===== src/rtl/comm_request_gen_if.sv =====
// Load-request handshake between the modulator and comm_request_gen.
interface comm_request_gen_if;
  logic [1:0] req_load;
  logic       req_valid;
  logic       req_ready;

  modport master (output req_load, output req_valid, input req_ready);
  modport slave  (input req_load, input req_valid, output req_ready);
endinterface


===== src/rtl/comm_request_gen.sv =====
// Debounced current-sign detector plus paced DesiredLoad sequencer for the commutation FSM.
// Optional: COMM_DEFER_TIMEOUT_EN forces a deferred load change after DEFER_MAX cycles.
module comm_request_gen #(
  parameter int unsigned IW          = 12,
  parameter int unsigned THRESH      = 16,
  parameter int unsigned DEBOUNCE    = 4,
  parameter int unsigned HOLD_CYCLES = 16
`ifdef COMM_DEFER_TIMEOUT_EN
  , parameter int unsigned DEFER_MAX = 256
`endif
) (
  input  logic                 clk,
  input  logic                 rst,
  input  logic signed [IW-1:0] i_sample,
  input  logic                 i_valid,
  comm_request_gen_if.slave    req,
  output logic [1:0]           desired_load,
  output logic                 current_sign,
  output logic                 sign_valid,
  output logic                 in_deadband
`ifdef COMM_DEFER_TIMEOUT_EN
  , output logic               defer_timeout
`endif
);

  localparam int unsigned CW = $clog2(DEBOUNCE + 1);
  localparam int unsigned HW = $clog2(HOLD_CYCLES + 1);
  localparam logic signed [IW-1:0] POS_TH = IW'(THRESH);
  localparam logic signed [IW-1:0] NEG_TH = -POS_TH;

  typedef enum logic [1:0] {S_IDLE, S_HOLD, S_DEFER} state_t;

  state_t          r_state, w_state_nxt;
  logic [1:0]      r_desired, w_desired_nxt;
  logic [1:0]      r_pending, w_pending_nxt;
  logic [HW-1:0]   r_hold_cnt, w_hold_nxt;
  logic [CW-1:0]   r_deb_cnt;
  logic            r_sign, r_sign_valid, r_in_deadband, r_req_ready;
  logic            w_pos, w_neg, w_reliable;

  // Signed compares keep the most-negative sample on the negative side
  assign w_pos      = (i_sample >= POS_TH);
  assign w_neg      = (i_sample <= NEG_TH);
  assign w_reliable = r_sign_valid & ~r_in_deadband;

  always_ff @(posedge clk) begin
    if (rst) begin
      r_sign        <= 1'b0;
      r_sign_valid  <= 1'b0;
      r_in_deadband <= 1'b1;
      r_deb_cnt     <= '0;
    end else if (i_valid) begin
      if (!w_pos && !w_neg) begin
        r_in_deadband <= 1'b1;
        r_deb_cnt     <= '0;
      end else begin
        r_in_deadband <= 1'b0;
        if (r_sign_valid && (w_pos == r_sign)) begin
          r_deb_cnt <= '0;
        end else if (r_deb_cnt == CW'(DEBOUNCE - 1)) begin
          r_sign       <= w_pos;
          r_sign_valid <= 1'b1;
          r_deb_cnt    <= '0;
        end else begin
          r_deb_cnt <= r_deb_cnt + CW'(1);
        end
      end
    end
  end

`ifdef COMM_DEFER_TIMEOUT_EN
  localparam int unsigned DW = $clog2(DEFER_MAX + 1);
  logic [DW-1:0] r_defer_cnt, w_defer_nxt;
  logic          r_defer_timeout, w_timeout_nxt;
`endif

  always_ff @(posedge clk) begin
    if (rst) begin
      r_state     <= S_IDLE;
      r_desired   <= 2'b00;
      r_pending   <= 2'b00;
      r_hold_cnt  <= '0;
      r_req_ready <= 1'b1;
`ifdef COMM_DEFER_TIMEOUT_EN
      r_defer_cnt     <= '0;
      r_defer_timeout <= 1'b0;
`endif
    end else begin
      r_state     <= w_state_nxt;
      r_desired   <= w_desired_nxt;
      r_pending   <= w_pending_nxt;
      r_hold_cnt  <= w_hold_nxt;
      r_req_ready <= (w_state_nxt == S_IDLE);
`ifdef COMM_DEFER_TIMEOUT_EN
      r_defer_cnt     <= w_defer_nxt;
      r_defer_timeout <= w_timeout_nxt;
`endif
    end
  end

  // Sequencer: NUL or same-load requests are no-ops; phase changes wait for a reliable sign
  always_comb begin
    w_state_nxt   = r_state;
    w_desired_nxt = r_desired;
    w_pending_nxt = r_pending;
    w_hold_nxt    = r_hold_cnt;
`ifdef COMM_DEFER_TIMEOUT_EN
    w_defer_nxt   = r_defer_cnt;
    w_timeout_nxt = 1'b0;
`endif
    case (r_state)
      S_IDLE: begin
        if (req.req_valid && (req.req_load != 2'b00) && (req.req_load != r_desired)) begin
          if ((r_desired == 2'b00) || w_reliable) begin
            w_desired_nxt = req.req_load;
            w_hold_nxt    = HW'(HOLD_CYCLES - 1);
            w_state_nxt   = S_HOLD;
          end else begin
            w_pending_nxt = req.req_load;
            w_state_nxt   = S_DEFER;
`ifdef COMM_DEFER_TIMEOUT_EN
            w_defer_nxt   = '0;
`endif
          end
        end
      end
      S_HOLD: begin
        if (r_hold_cnt == '0) begin
          w_state_nxt = S_IDLE;
        end else begin
          w_hold_nxt = r_hold_cnt - HW'(1);
        end
      end
      S_DEFER: begin
        if (w_reliable) begin
          w_desired_nxt = r_pending;
          w_hold_nxt    = HW'(HOLD_CYCLES - 1);
          w_state_nxt   = S_HOLD;
`ifdef COMM_DEFER_TIMEOUT_EN
        end else if (r_defer_cnt == DW'(DEFER_MAX - 1)) begin
          w_desired_nxt = r_pending;
          w_hold_nxt    = HW'(HOLD_CYCLES - 1);
          w_state_nxt   = S_HOLD;
          w_timeout_nxt = 1'b1;
        end else begin
          w_defer_nxt = r_defer_cnt + DW'(1);
`endif
        end
      end
      default: w_state_nxt = S_IDLE;
    endcase
  end

  assign req.req_ready  = r_req_ready;
  assign desired_load   = r_desired;
  assign current_sign   = r_sign;
  assign sign_valid     = r_sign_valid;
  assign in_deadband    = r_in_deadband;
`ifdef COMM_DEFER_TIMEOUT_EN
  assign defer_timeout  = r_defer_timeout;
`endif

endmodule


===== src/flat_wrapper.sv =====
// flat-port wrapper written by rule: the top's interface ports become plain ports
module comm_request_gen_flat 
#(
  parameter int unsigned IW          = 12,
  parameter int unsigned THRESH      = 16,
  parameter int unsigned DEBOUNCE    = 4,
  parameter int unsigned HOLD_CYCLES = 16

)
  (clk, rst, i_sample, i_valid, desired_load, current_sign, sign_valid, in_deadband, req_req_load, req_req_valid, req_req_ready);
  comm_request_gen_if req_i ();
  input  logic clk;
  input  logic rst;
  input  logic signed [IW-1:0] i_sample;
  input  logic i_valid;
  output logic [1:0] desired_load;
  output logic current_sign;
  output logic sign_valid;
  output logic in_deadband;
  input wire logic [$bits(req_i.req_load)-1:0] req_req_load;
  input wire logic [$bits(req_i.req_valid)-1:0] req_req_valid;
  output wire logic [$bits(req_i.req_ready)-1:0] req_req_ready;
  assign req_i.req_load = req_req_load;
  assign req_i.req_valid = req_req_valid;
  assign req_req_ready = req_i.req_ready;
  comm_request_gen #(.IW(IW), .THRESH(THRESH), .DEBOUNCE(DEBOUNCE), .HOLD_CYCLES(HOLD_CYCLES)) u_core (.clk(clk), .rst(rst), .i_sample(i_sample), .i_valid(i_valid), .req(req_i), .desired_load(desired_load), .current_sign(current_sign), .sign_valid(sign_valid), .in_deadband(in_deadband));
endmodule

===== config.mk =====
export PLATFORM = asap7
export DESIGN_NAME = comm_request_gen_flat
export DESIGN_NICKNAME = d
export VERILOG_FILES = /design/src/rtl/comm_request_gen_if.sv /design/src/rtl/comm_request_gen.sv /design/src/flat_wrapper.sv
export SDC_FILE = /design/constraint.sdc
export NUM_CORES = 1
export LEC_CHECK = 0
export ABC_AREA = 1
export BUFFER_PORTS_ARGS = -buffer_cell BUFx4_ASAP7_75t_R
export CORE_MARGIN = 1
export CORE_UTILIZATION = 45
export CORNER = WC
export CTS_CLUSTER_DIAMETER = 40
export DETAILED_ROUTE_END_ITERATION = 16
export PLACE_DENSITY = 0.78
export SLEW_MARGIN = 5
export SYNTH_ARGS = -nofsm -noshare
export SYNTH_HDL_FRONTEND = slang
export SYNTH_SLANG_ARGS = --single-unit

===== constraint.sdc =====
# times in ps, capacitances in fF
create_clock -name clk -period 915 [get_ports clk]
set_clock_uncertainty 10 [all_clocks]
set_input_delay 183 -clock clk [delete_from_list [all_inputs] [get_ports clk]]
set_output_delay 183 -clock clk [all_outputs]
set_load 3 [all_outputs]

== Yosys cells after proc, flatten, opt, wreduce, memory -nomap -nowiden ==
Index checks and enable logic that the tools add are counted.
Storage, ports and cells
  bits in registers: 18
  input port bits: 18
  output and inout port bits: 6
  word-level logic and storage cells: 63
Operators by class
  add/sub/neg operators: 2
  $lt $le $gt $ge: 2
  equality and inequality tests: 9
  muxes and demuxes: 18
  bitwise logic cells: 5
  reductions and logical operators: 18
Operators by type and width (count)
  $mux W5: 4
  $pmux W5 S3: 1
  $mux W2: 7
  $ge A12 B6 Y1 const B: 1
  $le A12 B5 Y1 const B: 1
  $mux W3: 3
  $reduce_and A4 Y1: 2
  $logic_not A2 Y1: 3
  $ne A2 B1 Y1 const B: 3
  $pmux W2 S3: 1
  $logic_not A5 Y1: 1
  $reduce_and A5 Y1: 1
  $sub A5 B1 Y5 const B: 1
  $logic_and A1 B1 Y1: 4
  $not A1 Y1: 4
  $pmux W2 S2: 1
  $reduce_bool A2 Y1: 2
  $add A3 B1 Y3 const B: 1
  $eq A3 B2 Y1 const B: 1
  $reduce_and A3 Y1: 1
  $reduce_bool A3 Y1: 1
  $eq A2 B1 Y1 const B: 1
  $eq A2 B2 Y1 const B: 1
  $logic_not A1 Y1: 2
  other kinds (6): 6

== Depth between registers and ports, before layout ==
Gate-level depths: netlist of the first run.
  word-level depth: 7
  gate-level depth with buffers: 8
  mapped depth without buffers: 8

== Worst setup path after synthesis of the first run ==
OpenSTA, ideal clock, no wires.
  kind: input port to flip-flop
  start point: input port req_req_load[0]
  end point: register u_core.r_req_ready (netlist: u_core.req.req_ready)
  library setup time: 29.0 ps
  arrival time: 393.5 ps
  data required time: 876.0 ps
  path slack: 482.4 ps
  stages: 6
  path buffers: 0
  cells stage by stage: XNOR2x1 -> OA21x2 -> AOI21x1 -> NOR2x2 -> AND2x4 -> NOR2x2
On the way
  cells in the longest elaborated chain, start to end: 6
  elaborated cells between the ends (all ways): 7
  those cells by class: eq/ne: 1; mux: 2; reduce/logical: 4
Ends and longest elaborated chain
  start, declared: line flat_wrapper.sv:20  | input wire logic [$bits(req_i.req_load)-1:0] req_req_load;
  $reduce_bool A2 Y1: line comm_request_gen.sv:113  | if (req.req_valid && (req.req_load != 2'b00) && (req.req_load != r_desired)) begin
  $logic_and A1 B1 Y1: line comm_request_gen.sv:113
  $logic_and A1 B1 Y1 (*): line comm_request_gen.sv:113
  $mux W2 (*): line comm_request_gen.sv:113
  $pmux W2 S3 (*): line comm_request_gen.sv:111  | case (r_state)
  $logic_not A2 Y1 (*): line comm_request_gen.sv:93  | r_req_ready <= (w_state_nxt == S_IDLE);
  end signal, assigned: line comm_request_gen.sv:93
  end, declared: line comm_request_gen.sv:38  | logic r_sign, r_sign_valid, r_in_deadband, r_req_ready;
Mark *: on every way between the ends. The rest lies on a longest branch, timed or not.
A chain may end at the register's enable or synchronous reset.

== Final worst setup path of the first run ==
  start point: register u_core.r_sign (netlist: u_core.current_sign)
  end point: output port current_sign
RTL lines
  start, declared: line comm_request_gen.sv:38
  start signal, assigned: line comm_request_gen.sv:61  | r_sign <= w_pos;
  end, declared: line flat_wrapper.sv:17  | output logic current_sign;
No word-level cell between the ends.

==> flow_summary.ini, run 1 <==
[timing]
finalHoldViolCount = 0
final-max-slew-violation-count = 0
timing.fmax_mhz = 2180
setup-tns-final_ps = 0
period_needed_ps = 458
tightest_slew_ps = 95.1
max_slew_margin = 0.703
final.period_utilization = 0.501
rsz0062_at_grt = no
timing.final.ws_setup_ps = 457
setup-violations-final = 0

[placement]
pre_cts_ws_ps = 422
port_buffers = 23
gp_congestion = 0.477
place_inst = 204
hpwl_um = 227
place_area_um2 = 20.3

[finish]
final_cells = 208
final_cell_area_um2 = 20.7
layout-drive-gt1-share = 0.287
diodes = 0
synthToLayoutAreaGrowth_pct = 20.6
design.final.nets = 183

[route]
ant_nets = 0
routedWlPerCell_um = 1.26
routed_wl_um = 262
dr.pass1.iters = 2
drc_errors = 0
vias = 1164
drt_iter0_drc = 8
vias_per_cell = 5.60

[power_and_ir_drop]
power.leakage_nw = 232
fin_total_pwr_mw = 0.0743
vdd_drop_max_uv = 1200
power_density_nw_per_um2 = 3600

[yosys]
ys.flop_type = DFFHQNx1
synth-compound-area-share = 0.293
netlist_instances = 141
synth_xor_area_frac = 0.0391
yosysTopAreaCellShare = 0.306
syn-num-nets = 159
yosysMostFrequentCell = INVx1
ys_async_sr_fraction = 0
synth_seq_cells = 18
synth_cell_types = 25
synthTopCellsByArea = DFFHQNx1 (31%), AOI21x1 (10%), NAND2x1 (9.2%)
synth_adder_area_share = 0
syn_avg_cell_area_um2 = 0.121
ys_seq_area_frac = 0.306
synth_commonest_cells = INVx1 (22), DFFHQNx1 (18), NAND2x1 (18)
synth_area_um2 = 17.1
yosys_warnings = 1
synth_comb_area_leader = compound AO/OA/AOI/OAI gates
synth_top_cell_by_area = DFFHQNx1
synth-simple-area-share = 0.276

[worst_setup_path]
reg2reg_to = u_core.req.req_ready
criticalPathCategory = reg -> out
cp_cell_sequence = INVx1 -> BUFx4
r2r-start = u_core.desired_load[0]
path_delay_family = flip-flops
arrival_ps = 265
reg2regPathDepth = 6
start_kind = flop
max_stage_delay_ps = 104
cp_num_buf_inv = 2
crit_required_ps = 722
worst_path_max_delay_cell = DFFHQNx1
reg2reg_setup_slack_ps = 538
critPathCaptureType = output port
cp_max_fo = 3

[grt]
grtUsageTotal = 0.0534
grt_max_degree = 14
grt_pass1_vias = 1211
grt_pass1_wl_um = 465
grt_overflow_total = 0

[clock_network]
cts_resized = 0
tritoncts = built
clk_latency_ps = 67
path_clk_slew_ps = 51
post-cts-setup-buffers = 0
cts_buffer_depth = 2
hold_buffers = 0
cts-buffers-inserted = 3
cts.sinks = 18
htreeDepth = 1
cts-root-buf = BUFx2

[run_status]
outcome = completed

[worst_hold_path]
worstHoldPathType = reg -> reg
hold_depth = 1
min_to = u_core.r_hold_cnt[4]
hp-start = u_core.r_hold_cnt[4]

[floorplanning]
dieWidth_um = 8.17
rows = 22
core_um2 = 36.2
initial_core_util = 0.473
die_y_um = 8.17
io_pins = 24
die_area_um2 = 66.7

[job]
cap_violations = 0
cell families (layout without fill, tap and decap cells):
kind of cell / after synthesis / after routing
xor gates and xnor gates: 4 / 4
buffers and inverters: 27 / 50
and+or+nand+nor: 47 / 47
AOI/OAI and AO/OA: 45 / 45
DFF: 18 / 18
power breakdown:
group / internal, mW / total (mW) / switching, mW
sequential: 0.0258 / 0.0298 / 0.00393
clock: 0.00419 / 0.00996 / 0.00577
combinational: 0.0152 / 0.0346 / 0.0192
final cells by class:
| class | instances | area [um2] |
|---|---|---|
| Fill cell | 191 | 15.6 |
| Multi-Input combinational cell | 96 | 10.4 |
| Sequential cell | 18 | 5.25 |
| Timing Repair Buffer | 23 | 2.35 |
| Tap cell | 44 | 1.28 |
| Inverter | 23 | 1.04 |
| Clock buffer | 4 | 0.335 |
through the flow:
step,utilization,hold WS (ps)
6_report,0.570,71.9
3_3_place_gp,0.561,69.5
4_1_cts,0.570,74.3
3_5_place_dp,0.561,74.5
5_1_grt,0.570,77.9
2_1_floorplan,-,66.3
cells in the final DEF (no fill, tap or decap), drive strengths merged, types with 2 or more instances in the layout:
master and n:
XNOR2 2, OAI21 10, NOR2 13, BUF 27, OA21 8, XOR2 2, AOI21 15, AOI211 2
INV 23, DFFHQN 18, AND3 3, AND2 3, NAND3 4, NAND2 19, AO21 8, OA211 2
OR3 2
flip-flops by register name, summed over array words and instances, names as in the netlist:
name,count
u_core.in_deadband,1
u_core.r_hold_cnt,5
u_core.r_deb_cnt,3
u_core.req.req_ready,1
u_core.r_pending,2
u_core.sign_valid,1
u_core.desired_load,2
u_core.r_state,2
u_core.current_sign,1
routing by layer:
metal | wire length, um | share of wire | up-vias | GRT usage
M7 | 0 | 0 | - | 0
M1 | - | - | 500 | -
M4 | 17 | 0.065 | 17 | 0.0223
M3 | 129 | 0.49 | 49 | 0.109
M2 | 101 | 0.39 | 598 | 0.107
M5 | 13 | 0.050 | 0 | 0.0227
M6 | 0 | 0 | 0 | 0
worst max-delay path by stage:
stage / start / end / slack [ps] / depth (start not counted)
2_1_floorplan: req_req_load[0] / u_core.req.req_ready / 482 / 6
3_3_place_gp: req_req_load[0] / u_core.req.req_ready / 427 / 7
3_5_place_dp: req_req_load[0] / u_core.req.req_ready / 422 / 7
4_1_cts: u_core.current_sign / current_sign / 456 / 2
5_1_grt: u_core.current_sign / current_sign / 446 / 2
6_report: u_core.current_sign / current_sign / 457 / 2
No activity file was read; power rests on OpenSTA's default activity.
==> run 2: changes to the inputs <==
==> constraint.sdc (replaced) <==
# times in ps, capacitances in fF
create_clock -name clk -period 460 [get_ports clk]
set_clock_uncertainty 10 [all_clocks]
set_input_delay 92 -clock clk [delete_from_list [all_inputs] [get_ports clk]]
set_output_delay 92 -clock clk [all_outputs]
set_load 3 [all_outputs]
==> flow_summary.ini, run 2 (synthesis results as in run 1) <==
[route]
dr.pass1.iters = 2
drt-m2-wl_um = 100
vias_per_cell = 5.68
ant_nets = 0
vias = 1182
m3RoutedLength_um = 135
routed_wl_um = 271
drc_errors = 0
drt_iter0_drc = 7
routedWlPerCell_um = 1.30
dr_wl_m4_um = 20

[floorplanning]
dieWidth_um = 8.17
io_pins = 24
rows = 22
initial_core_util = 0.473
die_area_um2 = 66.7
core_um2 = 36.2
die_y_um = 8.17

[power_and_ir_drop]
power_frac_comb = 0.466
power.leakage_nw = 232
p_sw_mw = 0.0575
power.switching_fraction = 0.389
pwr-share-seq = 0.401
power_density_nw_per_um2 = 7150
p_clk_frac = 0.133
p_int_mw = 0.0899
vdd_drop_max_uv = 2340

[placement]
place_inst = 204
port_buffers = 23
hpwl_um = 231
gp_congestion = 0.477

[timing]
rsz0062_at_grt = no
period_needed_ps = 379
final.period_utilization = 0.825
timing.fmax_mhz = 2640
finalHoldViolCount = 0
final-max-slew-violation-count = 0
setup-violations-final = 0
tightest_slew_ps = 98.2
setup-tns-final_ps = 0
max_slew_margin = 0.693

[finish]
top_register = u_core.r_hold_cnt
layout_commonest_cell = BUFx4
final_cells = 208
layout-drive-gt1-share = 0.287
fillers = 199
synthToLayoutAreaGrowth_pct = 20.6
final_cell_mix = BUFx4 (23), INVx1 (22), NAND2x1 (18), DFFHQNx1 (18), AOI21x1 (15)
design.final.nets = 183
reg.largest.list = u_core.r_hold_cnt (5), u_core.r_deb_cnt (3)
diodes = 0
largest_reg_flops = 5

[clock_network]
tritoncts = built
path_clk_slew_ps = 51
cts_buffer_depth = 2
post-cts-setup-buffers = 0
hold_buffers = 0
cts_resized = 0
cts-buffers-inserted = 3
cts-root-buf = BUFx2
cts.sinks = 18
htreeDepth = 1
clk_latency_ps = 67

[worst_setup_path]
cp_max_fo = 6
criticalPathCategory = reg -> reg
arrival_ps = 416
start_kind = flop
reg2regPathDepth = 6
crit_required_ps = 496
reg2reg_setup_slack_ps = 81
critPathCaptureType = flop
path_common_cell = NOR2x2
cp_cell_sequence = XNOR2x1 -> OA21x2 -> AOI21x1 -> NOR2x2 -> AND2x4 -> NOR2x2
worst_path_max_delay_cell = DFFHQNx1
max_stage_delay_ps = 107

[grt]
grt_max_degree = 14
grt_pass1_vias = 1200
grt_overflow_total = 0
grtUsageTotal = 0.0535
grt_pass1_wl_um = 465

[worst_hold_path]
hold_depth = 2
worstHoldPathType = in -> reg

[run_status]
outcome = completed

[job]
cap_violations = 0
run 2: cell counts in the layout (fill, tap and decap cells not counted):
Identical to the previous run, type by type.
run 2: layout make-up:
type,count,area (um2),area share
Multi-Input combinational cell,96,10.4,0.504
Clock buffer,4,0.335,0.0162
Timing Repair Buffer,23,2.35,0.114
Inverter,23,1.04,0.0501
Sequential cell,18,5.25,0.254
Tap cell,44,1.28,0.0621
run 2: critical path, delay by kind of cell, from the launching register on:
family                    cells  cell delay (ps)
DFF                           1              107
and+or+nand+nor               3              103
AOI/OAI and AO/OA             2               95
xor gates and xnor gates      1               41
run 2: per-stage QoR:
step	hold slack [ps]	total power [mW]	setup slack [ps]	instance area [um2]	utilization
after floorplan	66.3	0.118	103	17.1	-
after global placement	69.5	0.129	63.4	20.3	0.561
after detailed placement	74.5	0.130	57.6	20.3	0.561
after CTS	49.7	0.149	79.7	20.7	0.570
after global routing	49.6	0.153	67.6	20.7	0.570
final	50.9	0.148	80.7	20.7	0.570
run 2: per-layer routing:
layer / part of all wire / GRT usage
M7: 0 / 0
M6: 0 / 0
M5: 0.052 / 0.0214
M4: 0.074 / 0.0217
M3: 0.50 / 0.112
M2: 0.37 / 0.105
run 2: worst paths after layout:
kind,from,endpoint
hold / removal,rst,u_core.desired_load[0]
hold reg to reg,u_core.r_hold_cnt[4],u_core.r_hold_cnt[4]
setup / recovery,u_core.desired_load[0],u_core.req.req_ready
setup reg to reg,u_core.desired_load[0],u_core.req.req_ready
run 2: power groups by stage:
stage	clock (mW)	combinational (mW)	sequential, mW
2_1_floorplan	0	0.0585	0.0598
6_report	0.0197	0.0688	0.0592
3_3_place_gp	0	0.0679	0.0607
4_1_cts	0.0201	0.0692	0.0592
3_5_place_dp	0	0.0689	0.0610
5_1_grt	0.0208	0.0721	0.0598
